===== src/rtl/bcd_pkg.sv =====
// Shared BCD definitions: digit width, digit limit, counter state encoding and digit validation.
package bcd_pkg;

  localparam int unsigned DIGIT_W = 4;
  localparam logic [DIGIT_W-1:0] BCD_MAX = 4'd9;

  typedef enum logic [1:0] {
    StIdle = 2'b00,
    StRun  = 2'b01,
    StDone = 2'b10
  } state_e;

  function automatic logic is_valid_digit(input logic [DIGIT_W-1:0] digit);
    return digit <= BCD_MAX;
  endfunction

endpackage


===== src/rtl/bcd_decrementor.sv =====
// Single-digit BCD decrementor with borrow chaining.
// An invalid input digit produces 0 and no borrow.
module bcd_decrementor
  import bcd_pkg::*;
(
  input  logic [DIGIT_W-1:0] i_num,
  input  logic               i_borrow_in,
  output logic [DIGIT_W-1:0] o_result,
  output logic               o_borrow_out
);

  always_comb begin
    o_result     = '0;
    o_borrow_out = 1'b0;
    if (is_valid_digit(i_num)) begin
      if (!i_borrow_in) begin
        o_result = i_num;
      end else if (i_num == '0) begin
        o_result     = BCD_MAX;
        o_borrow_out = 1'b1;
      end else begin
        o_result = i_num - 4'd1;
      end
    end
  end

endmodule


===== src/rtl/bcd_down_counter.sv =====
// Multi-digit packed-BCD countdown counter: load, run on ticks down to zero, pulse done, halt.
// Optional macro BCD_DOWN_COUNTER_AUTO_RELOAD_EN restarts from the last loaded value after DONE.
module bcd_down_counter
  import bcd_pkg::*;
#(
  parameter int unsigned DIGITS = 4
) (
  input  logic                  i_clk,
  input  logic                  i_rst,
  input  logic                  i_load,
  input  logic [4*DIGITS-1:0]   i_load_value,
  input  logic                  i_start,
  input  logic                  i_stop,
  input  logic                  i_tick,
  output logic [4*DIGITS-1:0]   o_count,
  output logic                  o_running,
  output logic                  o_zero,
  output logic                  o_done,
  output logic                  o_load_err
);

  localparam int unsigned CountW = 4 * DIGITS;

  state_e              state_q, state_d;
  logic [CountW-1:0]   count_q, count_d;
  logic                load_err_q, load_err_d;
  logic [CountW-1:0]   dec_count;
  logic                borrow [DIGITS+1];
  logic                load_ok;

`ifdef BCD_DOWN_COUNTER_AUTO_RELOAD_EN
  logic [CountW-1:0]   reload_q, reload_d;
`endif

  assign borrow[0] = 1'b1;

  for (genvar i = 0; i < DIGITS; i++) begin : g_digit
    bcd_decrementor u_dec (
      .i_num        (count_q[DIGIT_W*i +: DIGIT_W]),
      .i_borrow_in  (borrow[i]),
      .o_result     (dec_count[DIGIT_W*i +: DIGIT_W]),
      .o_borrow_out (borrow[i+1])
    );
  end

  always_comb begin
    load_ok = 1'b1;
    for (int i = 0; i < int'(DIGITS); i++) begin
      if (!is_valid_digit(i_load_value[DIGIT_W*i +: DIGIT_W])) load_ok = 1'b0;
    end
  end

  always_comb begin
    state_d    = state_q;
    count_d    = count_q;
    load_err_d = 1'b0;
`ifdef BCD_DOWN_COUNTER_AUTO_RELOAD_EN
    reload_d   = reload_q;
`endif
    if (i_load) begin
      if (load_ok) begin
        count_d = i_load_value;
        state_d = StIdle;
`ifdef BCD_DOWN_COUNTER_AUTO_RELOAD_EN
        reload_d = i_load_value;
`endif
      end else begin
        load_err_d = 1'b1;
        // DONE is a one-cycle state even when a bad load is rejected there.
        if (state_q == StDone) state_d = StIdle;
      end
    end else begin
      unique case (state_q)
        StIdle: begin
          if (!i_stop && i_start && (count_q != '0)) state_d = StRun;
        end
        StRun: begin
          if (i_stop) begin
            state_d = StIdle;
          end else if (i_tick && !borrow[DIGITS]) begin
            // A final borrow out of the top digit would mean underflow; never taken.
            count_d = dec_count;
            if (dec_count == '0) state_d = StDone;
          end
        end
        StDone: begin
`ifdef BCD_DOWN_COUNTER_AUTO_RELOAD_EN
          if (i_stop || (reload_q == '0)) begin
            state_d = StIdle;
          end else begin
            count_d = reload_q;
            state_d = StRun;
          end
`else
          state_d = StIdle;
`endif
        end
        default: state_d = StIdle;
      endcase
    end
  end

  always_ff @(posedge i_clk) begin
    if (i_rst) begin
      state_q    <= StIdle;
      count_q    <= '0;
      load_err_q <= 1'b0;
    end else begin
      state_q    <= state_d;
      count_q    <= count_d;
      load_err_q <= load_err_d;
    end
  end

`ifdef BCD_DOWN_COUNTER_AUTO_RELOAD_EN
  always_ff @(posedge i_clk) begin
    if (i_rst) reload_q <= '0;
    else       reload_q <= reload_d;
  end
`endif

  assign o_count    = count_q;
  assign o_running  = (state_q == StRun);
  assign o_done     = (state_q == StDone);
  assign o_zero     = (count_q == '0);
  assign o_load_err = load_err_q;

endmodule


===== config.mk =====
export PLATFORM = asap7
export DESIGN_NAME = bcd_down_counter
export DESIGN_NICKNAME = d
export VERILOG_FILES = /design/src/rtl/bcd_pkg.sv /design/src/rtl/bcd_decrementor.sv /design/src/rtl/bcd_down_counter.sv
export SDC_FILE = /design/constraint.sdc
export NUM_CORES = 1
export LEC_CHECK = 0
export BUFFER_PORTS_ARGS = -buffer_cell BUFx2_ASAP7_75t_R
export CAP_MARGIN = 20
export CELL_PAD_IN_SITES_DETAIL_PLACEMENT = 1
export CELL_PAD_IN_SITES_GLOBAL_PLACEMENT = 1
export CORE_MARGIN = 1
export CORE_UTILIZATION = 40
export CORNER = BC
export DETAILED_ROUTE_END_ITERATION = 6
export HOLD_SLACK_MARGIN = 3.0
export MAX_ROUTING_LAYER = M5
export PLACE_DENSITY_LB_ADDON = 0.1
export RECOVER_POWER = 100
export SETUP_SLACK_MARGIN = 10.0
export SLEW_MARGIN = 20
export SYNTH_ARGS = -nofsm -noshare
export SYNTH_HDL_FRONTEND = slang
export SYNTH_SLANG_ARGS = --single-unit
export TNS_END_PERCENT = 1

===== constraint.sdc =====
# times in ps, capacitances in fF
create_clock -name i_clk -period 420 [get_ports i_clk]
set_input_delay 42 -clock i_clk [delete_from_list [all_inputs] [get_ports i_clk]]
set_output_delay 42 -clock i_clk [all_outputs]
set_load 2 [all_outputs]

===== asap7_excerpts/config.mk =====
# Excerpt of asap7/config.mk
# The design's config.mk overrides what is set with ?=.
export DONT_USE_CELLS          = *x1p*_ASAP7* *xp*_ASAP7*
export DONT_USE_CELLS          += SDF* ICG*
export IO_PLACER_H             ?= M4
export IO_PLACER_V             ?= M5
export PLACE_DENSITY ?= 0.60
export MIN_ROUTING_LAYER       ?= M2
export MIN_CLK_ROUTING_LAYER   ?= M4
export MAX_ROUTING_LAYER       ?= M7

===== asap7_excerpts/tech.lef =====
# Excerpt of asap7/lef/asap7_tech_1x_201209.lef
LAYER M2
  TYPE ROUTING ;
  DIRECTION HORIZONTAL ;
  WIDTH 0.018 ;
  PITCH 0.045 0.036 ;
END M2
LAYER M3
  TYPE ROUTING ;
  DIRECTION VERTICAL ;
  PITCH 0.036 ;
  WIDTH 0.018 ;
END M3
LAYER M4
  TYPE ROUTING ;
  DIRECTION HORIZONTAL ;
  PITCH 0.048 ;
  WIDTH 0.024 ;
END M4
LAYER M5
  TYPE ROUTING ;
  DIRECTION VERTICAL ;
  PITCH 0.048 ;
  WIDTH 0.024 ;
END M5
LAYER M6
  TYPE ROUTING ;
  DIRECTION HORIZONTAL ;
  PITCH 0.064 ;
  WIDTH 0.032 ;
END M6
LAYER M7
  TYPE ROUTING ;
  DIRECTION VERTICAL ;
  PITCH 0.064 ;
  WIDTH 0.032 ;
  TYPE ROUTING ;
  DIRECTION VERTICAL ;
END M7
# Excerpt of asap7/lef/asap7sc7p5t_28_R_1x_220121a.lef
SITE asap7sc7p5t
  CLASS CORE ;
  SIZE 0.054 BY 0.270 ;
END asap7sc7p5t

===== asap7_excerpts/setRC.tcl =====
# Excerpt of asap7/setRC.tcl
# kohm/um and fF/um, for estimates until the routed wires are extracted.
set_layer_rc -layer M2 -resistance 4.62311E-02 -capacitance 1.84542E-01
set_layer_rc -layer M3 -resistance 3.63251E-02 -capacitance 1.53955E-01
set_layer_rc -layer M4 -resistance 2.03083E-02 -capacitance 1.89434E-01
set_layer_rc -layer M5 -resistance 1.93005E-02 -capacitance 1.71593E-01
set_layer_rc -layer M6 -resistance 1.18619E-02 -capacitance 1.76146E-01
set_layer_rc -layer M7 -resistance 1.25311E-02 -capacitance 1.47030E-01
set_wire_rc -signal -resistance 3.23151E-02 -capacitance 1.73323E-01
set_wire_rc -clock -resistance 5.13971E-02 -capacitance 1.44549E-01

===== asap7_excerpts/cells.lib =====
/* Parts of the Liberty data used for synthesis and timing (excerpt, values as in the source). It
   holds, for a selection of cell families, the type with the most total area after synthesis of the
   first run. It also covers part of the worst setup path after layout of the first run. Some of
   that path's arcs have their delay table, with only the index points near the path's slews and
   loads. Where several tables fit an arc's edges, the slowest sets its delay; tables that set no
   delay on this path are left out. Units and nominal conditions, the same in each file, are given
   once. Everything else is left out. */
/* asap7/lib/NLDM/asap7sc7p5t_AO_RVT_FF_nldm_211120.lib.gz */
library (asap7sc7p5t_AO_RVT_FF_nldm_211120) {
  delay_model : table_lookup;
  capacitive_load_unit (1,ff);
  leakage_power_unit : "1pW";
  time_unit : "1ps";
  voltage_unit : "1V";
  input_threshold_pct_fall : 50;
  input_threshold_pct_rise : 50;
  nom_temperature : 0;
  nom_voltage : 0.77;
  output_threshold_pct_fall : 50;
  output_threshold_pct_rise : 50;
  slew_lower_threshold_pct_fall : 10;
  slew_lower_threshold_pct_rise : 10;
  slew_upper_threshold_pct_fall : 90;
  slew_upper_threshold_pct_rise : 90;
  operating_conditions (PVT_0P77V_0C) {
    process : 1;
    temperature : 0;
    voltage : 0.77;
  }
  lu_table_template (delay_template_7x7_x1) {
    variable_1 : input_net_transition;
    variable_2 : total_output_net_capacitance;
  }
  cell (AO21x1_ASAP7_75t_R) {
    area : 0.08748;
    leakage_power () {
      value : 82.0151;
    }
    pin (Y) {
      direction : output;
      function : "(A1 * A2) + (B)";
      max_capacitance : 46.08;
    }
    pin (A1) {
      direction : input;
      capacitance : 0.620008;
    }
    pin (A2) {
      direction : input;
      capacitance : 0.634173;
    }
    pin (B) {
      direction : input;
      capacitance : 0.634463;
    }
  }
  cell (AOI211x1_ASAP7_75t_R) {
    area : 0.17496;
    pin (Y) {
      direction : output;
      function : "(!A1 * !B * !C) + (!A2 * !B * !C)";
      max_capacitance : 46.08;
      timing () {
        related_pin : "B";
        timing_sense : negative_unate;
        timing_type : combinational;
        when : "(!A1 * A2 * !C)";
        cell_rise (delay_template_7x7_x1) {
          index_1 ("10, 20");
          index_2 ("0.72, 1.44");
          values ( \
            "10.4852, 13.2972", \
            "12.3582, 15.5187" \
          );
        }
      }
    }
    pin (A1) {
      direction : input;
      capacitance : 0.91577;
    }
    pin (A2) {
      direction : input;
      capacitance : 0.997;
    }
    pin (B) {
      direction : input;
      capacitance : 0.975073;
    }
    pin (C) {
      direction : input;
      capacitance : 1.05968;
    }
  }
}
/* asap7/lib/NLDM/asap7sc7p5t_OA_RVT_FF_nldm_211120.lib.gz */
library (asap7sc7p5t_OA_RVT_FF_nldm_211120) {
  lu_table_template (delay_template_7x7_x1) {
    variable_1 : input_net_transition;
    variable_2 : total_output_net_capacitance;
  }
  cell (OA211x2_ASAP7_75t_R) {
    area : 0.11664;
    leakage_power () {
      value : 109.87;
    }
    pin (Y) {
      direction : output;
      function : "(A1 * B * C) + (A2 * B * C)";
      max_capacitance : 92.16;
      timing () {
        related_pin : "B";
        timing_sense : positive_unate;
        timing_type : combinational;
        when : "(A1 * A2 * C)";
        cell_fall (delay_template_7x7_x1) {
          index_1 ("40, 80, 160");
          index_2 ("1.44, 2.88");
          values ( \
            "37.2423, 40.0897", \
            "48.6831, 51.7503", \
            "65.2794, 68.6959" \
          );
        }
      }
    }
    pin (A1) {
      direction : input;
      capacitance : 0.541166;
    }
    pin (A2) {
      direction : input;
      capacitance : 0.570419;
    }
    pin (B) {
      direction : input;
      capacitance : 0.437017;
    }
    pin (C) {
      direction : input;
      capacitance : 0.447261;
    }
  }
}
/* asap7/lib/NLDM/asap7sc7p5t_SIMPLE_RVT_FF_nldm_211120.lib.gz */
library (asap7sc7p5t_SIMPLE_RVT_FF_nldm_250407) {
  lu_table_template (delay_template_7x7) {
    variable_1 : input_net_transition;
    variable_2 : total_output_net_capacitance;
  }
  cell (AND2x2_ASAP7_75t_R) {
    area : 0.08748;
    cell_leakage_power : 91.3895;
    leakage_power () {
      value : 91.3895;
    }
    pin (Y) {
      direction : output;
      function : "(A * B)";
      max_capacitance : 92.16;
    }
    pin (A) {
      direction : input;
      capacitance : 0.565527;
    }
    pin (B) {
      direction : input;
      capacitance : 0.577011;
    }
  }
  cell (AND4x1_ASAP7_75t_R) {
    area : 0.10206;
    pin (Y) {
      direction : output;
      function : "(A * B * C * D)";
      max_capacitance : 46.08;
      timing () {
        related_pin : "C";
        timing_sense : positive_unate;
        timing_type : combinational;
        cell_rise (delay_template_7x7) {
          index_1 ("40, 80");
          index_2 ("2.88, 5.76, 11.52");
          values ( \
            "33.5261, 42.048, 57.6613", \
            "37.1619, 45.7675, 61.5482" \
          );
        }
      }
    }
    pin (A) {
      direction : input;
      capacitance : 0.65759;
    }
    pin (B) {
      direction : input;
      capacitance : 0.613859;
    }
    pin (C) {
      direction : input;
      capacitance : 0.612111;
    }
    pin (D) {
      direction : input;
      capacitance : 0.630056;
    }
  }
  cell (NOR3x2_ASAP7_75t_R) {
    area : 0.2916;
    pin (Y) {
      direction : output;
      function : "(!A * !B * !C)";
      max_capacitance : 92.16;
      timing () {
        related_pin : "B";
        timing_sense : negative_unate;
        timing_type : combinational;
        cell_fall (delay_template_7x7) {
          index_1 ("20, 40");
          index_2 ("1.44, 2.88, 5.76");
          values ( \
            "12.5622, 14.7487, 18.503", \
            "16.1095, 18.8901, 23.7574" \
          );
        }
      }
    }
    pin (A) {
      direction : input;
      capacitance : 2.90047;
    }
    pin (B) {
      direction : input;
      capacitance : 2.83544;
    }
    pin (C) {
      direction : input;
      capacitance : 2.63188;
    }
  }
}
/* asap7/lib/NLDM/asap7sc7p5t_SEQ_RVT_FF_nldm_220123.lib */
library (asap7sc7p5t_SEQ_RVT_FF_nldm_220123) {
  lu_table_template (delay_template_7x7) {
    variable_1 : input_net_transition;
    variable_2 : total_output_net_capacitance;
  }
  cell (DFFHQNx1_ASAP7_75t_R) {
    area : 0.2916;
    leakage_power () {
      value : 150.698;
    }
    pin (QN) {
      direction : output;
      function : "IQN";
      max_capacitance : 46.08;
      timing () {
        related_pin : "CLK";
        timing_sense : non_unate;
        timing_type : rising_edge;
        cell_rise (delay_template_7x7) {
          index_1 ("20, 40");
          index_2 ("5.76, 11.52");
          values ( \
            "55.7888, 71.7458", \
            "59.4977, 75.4545" \
          );
        }
      }
    }
    pin (CLK) {
      direction : input;
      capacitance : 0.52201;
    }
    pin (D) {
      direction : input;
      capacitance : 0.62135;
    }
    ff (IQN,IQNN) {
      clocked_on : "CLK";
      next_state : "!D";
    }
  }
}

* Use of the excerpt's cells after synthesis of the first run
** Instances and area
- DFFHQNx1 :: count 19, area of all instances 5.540 µm²
- OA211x2 :: count 15, area of all instances 1.750 µm²
- AND2x2 :: count 17, area of all instances 1.487 µm²
- AO21x1 :: count 17, area of all instances 1.487 µm²
- AND4x1 :: count 7, area of all instances 0.714 µm²
- AOI211x1 :: count 4, area of all instances 0.700 µm²
- NOR3x2 :: count 1, area of all instances 0.292 µm²
- types not in the excerpt (26) :: count 128, area of all instances 12.233 µm²
- all cells :: count 208, area of all instances 24.203 µm²

* Worst setup path after layout of the first run, arc by arc
Extracted parasitics: loads include the wires, and delays are computed at the effective capacitance, not at the whole load.
** Launch
- Kind :: register to register
- Launch clock arrival :: 35.0 ps
** Arcs
- DFFHQNx1 :: pins CLK to QN, edges rise to rise, input wire delay 0.0 ps, input transition 27.1 ps, load capacitance 7.63 fF, cell delay 61.9 ps
- AND4x1 :: pins C to Y, edges rise to rise, input wire delay 0.8 ps, input transition 54.5 ps, load capacitance 3.91 fF, cell delay 37.7 ps
- AND3x1 :: pins B to Y, edges rise to rise, input wire delay 0.5 ps, input transition 30.5 ps, load capacitance 3.45 fF, cell delay 29.6 ps
- AND3x1 :: pins B to Y, edges rise to rise, input wire delay 0.4 ps, input transition 25.6 ps, load capacitance 4.92 fF, cell delay 32.9 ps
- NOR3x2 :: pins B to Y, edges rise to fall, input wire delay 0.6 ps, input transition 34.9 ps, load capacitance 2.10 fF, cell delay 16.4 ps
- AO21x1 :: pins B to Y, edges fall to fall, input wire delay 0.1 ps, input transition 16.6 ps, load capacitance 13.58 fF, cell delay 47.1 ps
- OA211x2 :: pins B to Y, edges fall to fall, input wire delay 1.4 ps, input transition 74.8 ps, load capacitance 1.23 fF, cell delay 46.7 ps
- AOI211x1 :: pins B to Y, edges fall to rise, input wire delay 0.1 ps, input transition 12.1 ps, load capacitance 0.74 fF, cell delay 10.9 ps
** End of the path
- Arrival :: 322.2 ps
- Data required time :: 444.1 ps
- Slack :: 121.8 ps

==> metrics.cfg, run 1 <==
[status]
status = completed

[setup_path]
critPathLaunchType = flip-flop
worst-endpoint-required_ps = 444
setup.worst_path.end_class = flip-flop
timing.rr.start = o_count[0]
worstPathMaxFanout = 17
reg2reg_setup_slack_ps = 122
reg2reg_depth = 7
critical_path_class = reg -> reg
arrival_ps = 322
r2r-end = o_count[9]

[placement]
dp_cells = 288
port_buffers = 41
gp_congestion = 0.548
hpwl_um = 425

[yosys]
ys_seq_area_frac = 0.229
syn_area_per_cell_um2 = 0.116
async_reset_ff_frac = 0
yosysWarnings = 1
synth-seq-cells = 19
synth.distinct_cells = 33
ys.flop_type = DFFHQNx1
syn-num-nets = 230
synth_area_um2 = 24.2
netlist_instances = 208

[finish]
nets = 259
drive_gt1_frac = 0.470
antenna_cells = 0
layout_common_cells = BUFx2, INVx1, DFFHQNx1, AO21x1
final_common_cell = BUFx2
syn_to_final_growth_pct = 13.5
stdcell_count = 292

[grt]
grt_usage = 0.0954
overflow = 0
grt_pass1_wl_um = 913
grt_pass1_vias = 1892
grt_max_degree = 24

[clocking]
clkTransAtPathRegs_ps = 28
clk_latency_ps = 35
cts_setup_buffers = 0
cts-root-buf = BUFx2
cts_max_level = 1
cts_buffers = 3
cts_tree = built
cts_buffer_depth = 2
cts.repair.resized = 0
clkSinkCount = 19
cts_hold_buf = 0

[min_path]
hold_path_class = in -> reg
worstHoldPathCells = 2
hp-start = i_rst
min_to = o_count[13]

[die]
rows = 28
coreArea_um2 = 58.4
dieHeight_um = 9.78
io_pins = 42
start_util = 0.415
die_w_um = 9.78
die_area_um2 = 95.6

[timing]
slew_headroom = 0.687
finClkSkew_ps = 2.81
setup_violations = 0
period_minus_slack_ps = 298
hold_violations = 0
whs_ps = 15.5
fin_setup_tns_ps = 0
worst_slew_pin_slew_ps = 100
final_max_slew_viol_count = 0
rsz0062_at_grt = no
fmax_mhz = 3350
period_share = 0.710

[power]
p_total_uw = 221
p_leak_nw = 18.1
p_per_area_nw_per_um2 = 8050
ir_worst_vdd_mv = 2.26

[job]
cap_violations = 0

[routing]
vias = 1988
wl_um = 570
route.detailed.drc = 0
ant_nets = 0
wl_per_cell_um = 1.95
drtIter0Drc = 51
firstDrtPassIters = 2
routed_via_density = 6.81

registers in the layout (all words and copies together), names as in the netlist:
signal and count:
o_count 16, state_q 2, o_load_err 1
Yosys cell counts (3+ instances only):
master,count,area share
AND4x1,7,0.030
AND3x1,11,0.040
NAND2x1,6,0.022
OR2x4,3,0.014
OR3x1,4,0.014
OA211x2,15,0.072
BUFx2,6,0.018
INVx1,29,0.052
AO221x1,8,0.048
XNOR2x2,6,0.040
AND2x2,17,0.061
OA21x2,17,0.072
AO21x1,17,0.061
NOR2x1,4,0.014
AOI21x1,4,0.019
AOI211x1,4,0.029
DFFHQNx1,19,0.23
BUFx3,4,0.014
XOR2x2,3,0.020
BUFx6f,5,0.030
metal layers:
metal | up-vias | wire length (um) | global-route usage
M1 | 793 | - | -
M2 | 1073 | 258 | 0.171
M3 | 95 | 263 | 0.144
M4 | 27 | 25 | 0.0163
M5 | 0 | 22 | 0.0249
M6 | 0 | 0 | -
M7 | - | 0 | -
worst max path at each step:
stage	slack (ps)	endpoint	from	depth (start not counted)
2_1_floorplan	178	o_count[7]	o_count[0]	10
3_3_place_gp	150	o_count[4]	o_count[0]	7
3_5_place_dp	145	o_count[4]	o_count[0]	7
4_1_cts	148	o_count[11]	o_count[0]	7
5_1_grt	112	o_count[9]	o_count[0]	7
6_report	122	o_count[9]	o_count[0]	7
layout make-up:
type / count / area, um2
Clock buffer: 4 / 0.452
Fill cell: 433 / 30.9
Inverter: 29 / 1.27
Multi-Input combinational cell: 143 / 15.6
Sequential cell: 19 / 5.54
Tap cell: 56 / 1.63
Timing Repair Buffer: 41 / 2.99
worst max-delay path: stages, from the launching register on:
cell and delay [ps]:
DFFHQNx1 62, AND4x1 38, AND3x1 30, AND3x1 33
NOR3x2 16, AO21x1 47, OA211x2 47, AOI211x1 11
kinds of logic after synthesis:
kind of cell | Yosys count | share of synthesized area
AOI/OAI and AO/OA | 70 | 0.328
and+or+nand+nor | 64 | 0.258
buffers and inverters | 46 | 0.125
DFF | 19 | 0.229
xor gates and xnor gates | 9 | 0.0596
report_power, final:
part           switching (mW)  internal (mW)  total [mW]
combinational          0.0413         0.0489      0.0902
sequential            0.00717         0.0732      0.0803
clock                  0.0246         0.0259      0.0505
total                  0.0731          0.148       0.221
through the flow:
stage / util / area (um2) / setup WS [ps]
final: 0.471 / 27.5 / 122
after floorplan: - / 24.2 / 178
after CTS: 0.472 / 27.5 / 148
after global placement: 0.464 / 27.1 / 150
after detailed placement: 0.464 / 27.1 / 145
after global routing: 0.471 / 27.5 / 112
Power figures use the tool's default switching activity.
==> run 2: changes to the inputs <==
CORE_UTILIZATION = 38   (was 40)
clock period = 260 ps   (was 420 ps; I/O delays follow)
==> metrics.cfg, run 2 (synthesized netlist as in run 1, its figures left out) <==
[status]
status = completed

[finish]
multi_input_area_um2 = 15.6  ; +0.28%
drive_gt1_frac = 0.525  ; +0.0550
antenna_cells = 0  ; unchanged
register_area_um2 = 5.54  ; unchanged
nets = 280  ; +8.1%
largest_register_ffs = 16  ; unchanged
syn_to_final_growth_pct = 19.8
final_common_cell = BUFx2
layout_common_cells = BUFx2, INVx1, DFFHQNx1
fillers = 471  ; +8.8%
final_area_um2 = 29.0  ; +5.5%

[setup_path]
critical_path_class = reg -> reg
setup.worst_path.end_class = flip-flop
arrival_ps = 275  ; -48 ps
crit_chain = AND4x2, AND3x2, AND3x1, NOR3x2, AO21x2, OA211x2, AOI211x1
worst-endpoint-required_ps = 287  ; -157 ps
critPathSlowestCell = DFFHQNx1
cpPeakStageDelay_ps = 51  ; -11 ps
worstPathMaxFanout = 17  ; unchanged
critPathLaunchType = flip-flop

[timing]
final_max_slew_viol_count = 0  ; unchanged
fmax_mhz = 4040  ; +20%
worst_slew_pin_slew_ps = 102  ; +2.07 ps
finClkSkew_ps = 2.83  ; +0.0196 ps
setup_violations = 0  ; unchanged
slew_headroom = 0.681  ; -0.00646
period_share = 0.953  ; +0.243
rsz0062_at_grt = no
period_minus_slack_ps = 248  ; -50.4 ps
fin_setup_tns_ps = 0  ; unchanged
hold_violations = 0  ; unchanged

[die]
die_w_um = 9.98  ; +2.1%
coreArea_um2 = 62.2  ; +6.5%
io_pins = 42  ; unchanged
start_util = 0.389  ; -0.0252
die_area_um2 = 99.6  ; +4.2%
rows = 29  ; +3.6%
dieHeight_um = 9.98  ; +2.1%

[placement]
placed_area_um2 = 28.7  ; +6.0%
hpwl_um = 483  ; +14%
port_buffers = 41  ; unchanged
gp_congestion = 0.574  ; +4.8%

[routing]
wl_um = 633  ; +11%
vias = 2093  ; +5.3%
ant_nets = 0  ; unchanged
route.detailed.drc = 0  ; unchanged
firstDrtPassIters = 4  ; +2
wl_per_cell_um = 2.01  ; +2.9%
drtIter0Drc = 66  ; +29%
routed_via_density = 6.64  ; -2.4%

[grt]
grt_pass1_vias = 2051  ; +8.4%
grt_pass1_wl_um = 990  ; +8.4%
grt_max_degree = 21  ; -13%
overflow = 0  ; unchanged
grt_usage = 0.101  ; +0.00562

[power]
switchingPower_uw = 120  ; +64%
cell_internal_pwr_uw = 226  ; +53%
p_per_area_nw_per_um2 = 11900  ; +48%
comb_power_share = 0.473  ; +0.065
p_total_uw = 345  ; +56%
p_seq_frac = 0.357  ; -0.006
ir_worst_vdd_mv = 2.90  ; +28%
p_sw_frac = 0.347  ; +0.0161
power_frac_clock = 0.170  ; -0.058
p_leak_nw = 19.9  ; +9.8%

[clocking]
clkSinkCount = 19  ; unchanged
cts_tree = built
cts_buffer_depth = 2  ; unchanged
cts-root-buf = BUFx2
clkTransAtPathRegs_ps = 27  ; about the same
cts_max_level = 1  ; unchanged
clk_latency_ps = 35  ; about the same
cts_buffers = 3  ; unchanged

[job]
cap_violations = 0  ; unchanged

[min_path]
hold_path_class = in -> reg

==> run 2: worst paths after layout <==
check,startpoint,endpoint,slack (ps),cells past startpoint
worst max-delay path,o_count[1],o_count[9],12,7
worst min-delay path,i_rst,o_count[13],12,3
worst min register to register,state_q[0],state_q[0],60,2
worst max register to register,o_count[1],o_count[9],12,7
==> run 2: area by class of cell <==
class	instances	area share
timing repair buffer	62	0.157
sequential	19	0.191
multi-input combinational	143	0.539
clock buffer	4	0.0101
tap	58	0.0584
inverter	29	0.0438
==> run 2: layer usage <==
| layer | vias up | part of all wire | wire length (um) | global-route usage |
|---|---|---|---|---|
| M1 | 835 | - | - | - |
| M2 | 1137 | 0.43 | 274 | 0.184 |
| M3 | 93 | 0.48 | 305 | 0.155 |
| M4 | 28 | 0.051 | 32 | 0.0189 |
| M5 | 0 | 0.032 | 20 | 0.0180 |
| M6 | 0 | 0 | 0 | - |
| M7 | - | 0 | 0 | - |
==> run 2: what timing repair did <==
| item | 4_1_cts | 5_1_grt |
|---|---|---|
| endpoints found under the setup margin | 0 | 1 |
| hold buffers | 1 | 0 |
| setup buffers | 0 | 2 |
| gates resized for setup | 0 | 0 |
| endpoints found under the hold margin | 2 | 0 |
==> run 2: critical path, delay by kind of cell (launching register included) <==
kind,cells,cell delay [ps]
DFF,1,51
AOI/OAI and AO/OA,3,83
and+or+nand+nor,4,102
==> run 2: power groups by stage <==
stage               logic, mW  registers [mW]  clock network (mW)
floorplan               0.137           0.127                   0
global placement        0.165           0.128                   0
detailed placement      0.165           0.128                   0
CTS                     0.166           0.124              0.0585
global route            0.170           0.124              0.0606
finish                  0.163           0.123              0.0588
==> run 2: stage by stage <==
stage | hold WS [ps] | setup slack, ps | std cells | utilization
4_1_cts | 11.6 | 14.7 | 313 | 0.468
3_5_place_dp | 40.3 | 15.4 | 308 | 0.462
6_report | 11.8 | 12.2 | 315 | 0.466
2_1_floorplan | 20.7 | 17.8 | 208 | -
3_3_place_gp | 39.9 | 18.3 | 308 | 0.462
5_1_grt | 12.1 | 6.90 | 315 | 0.466
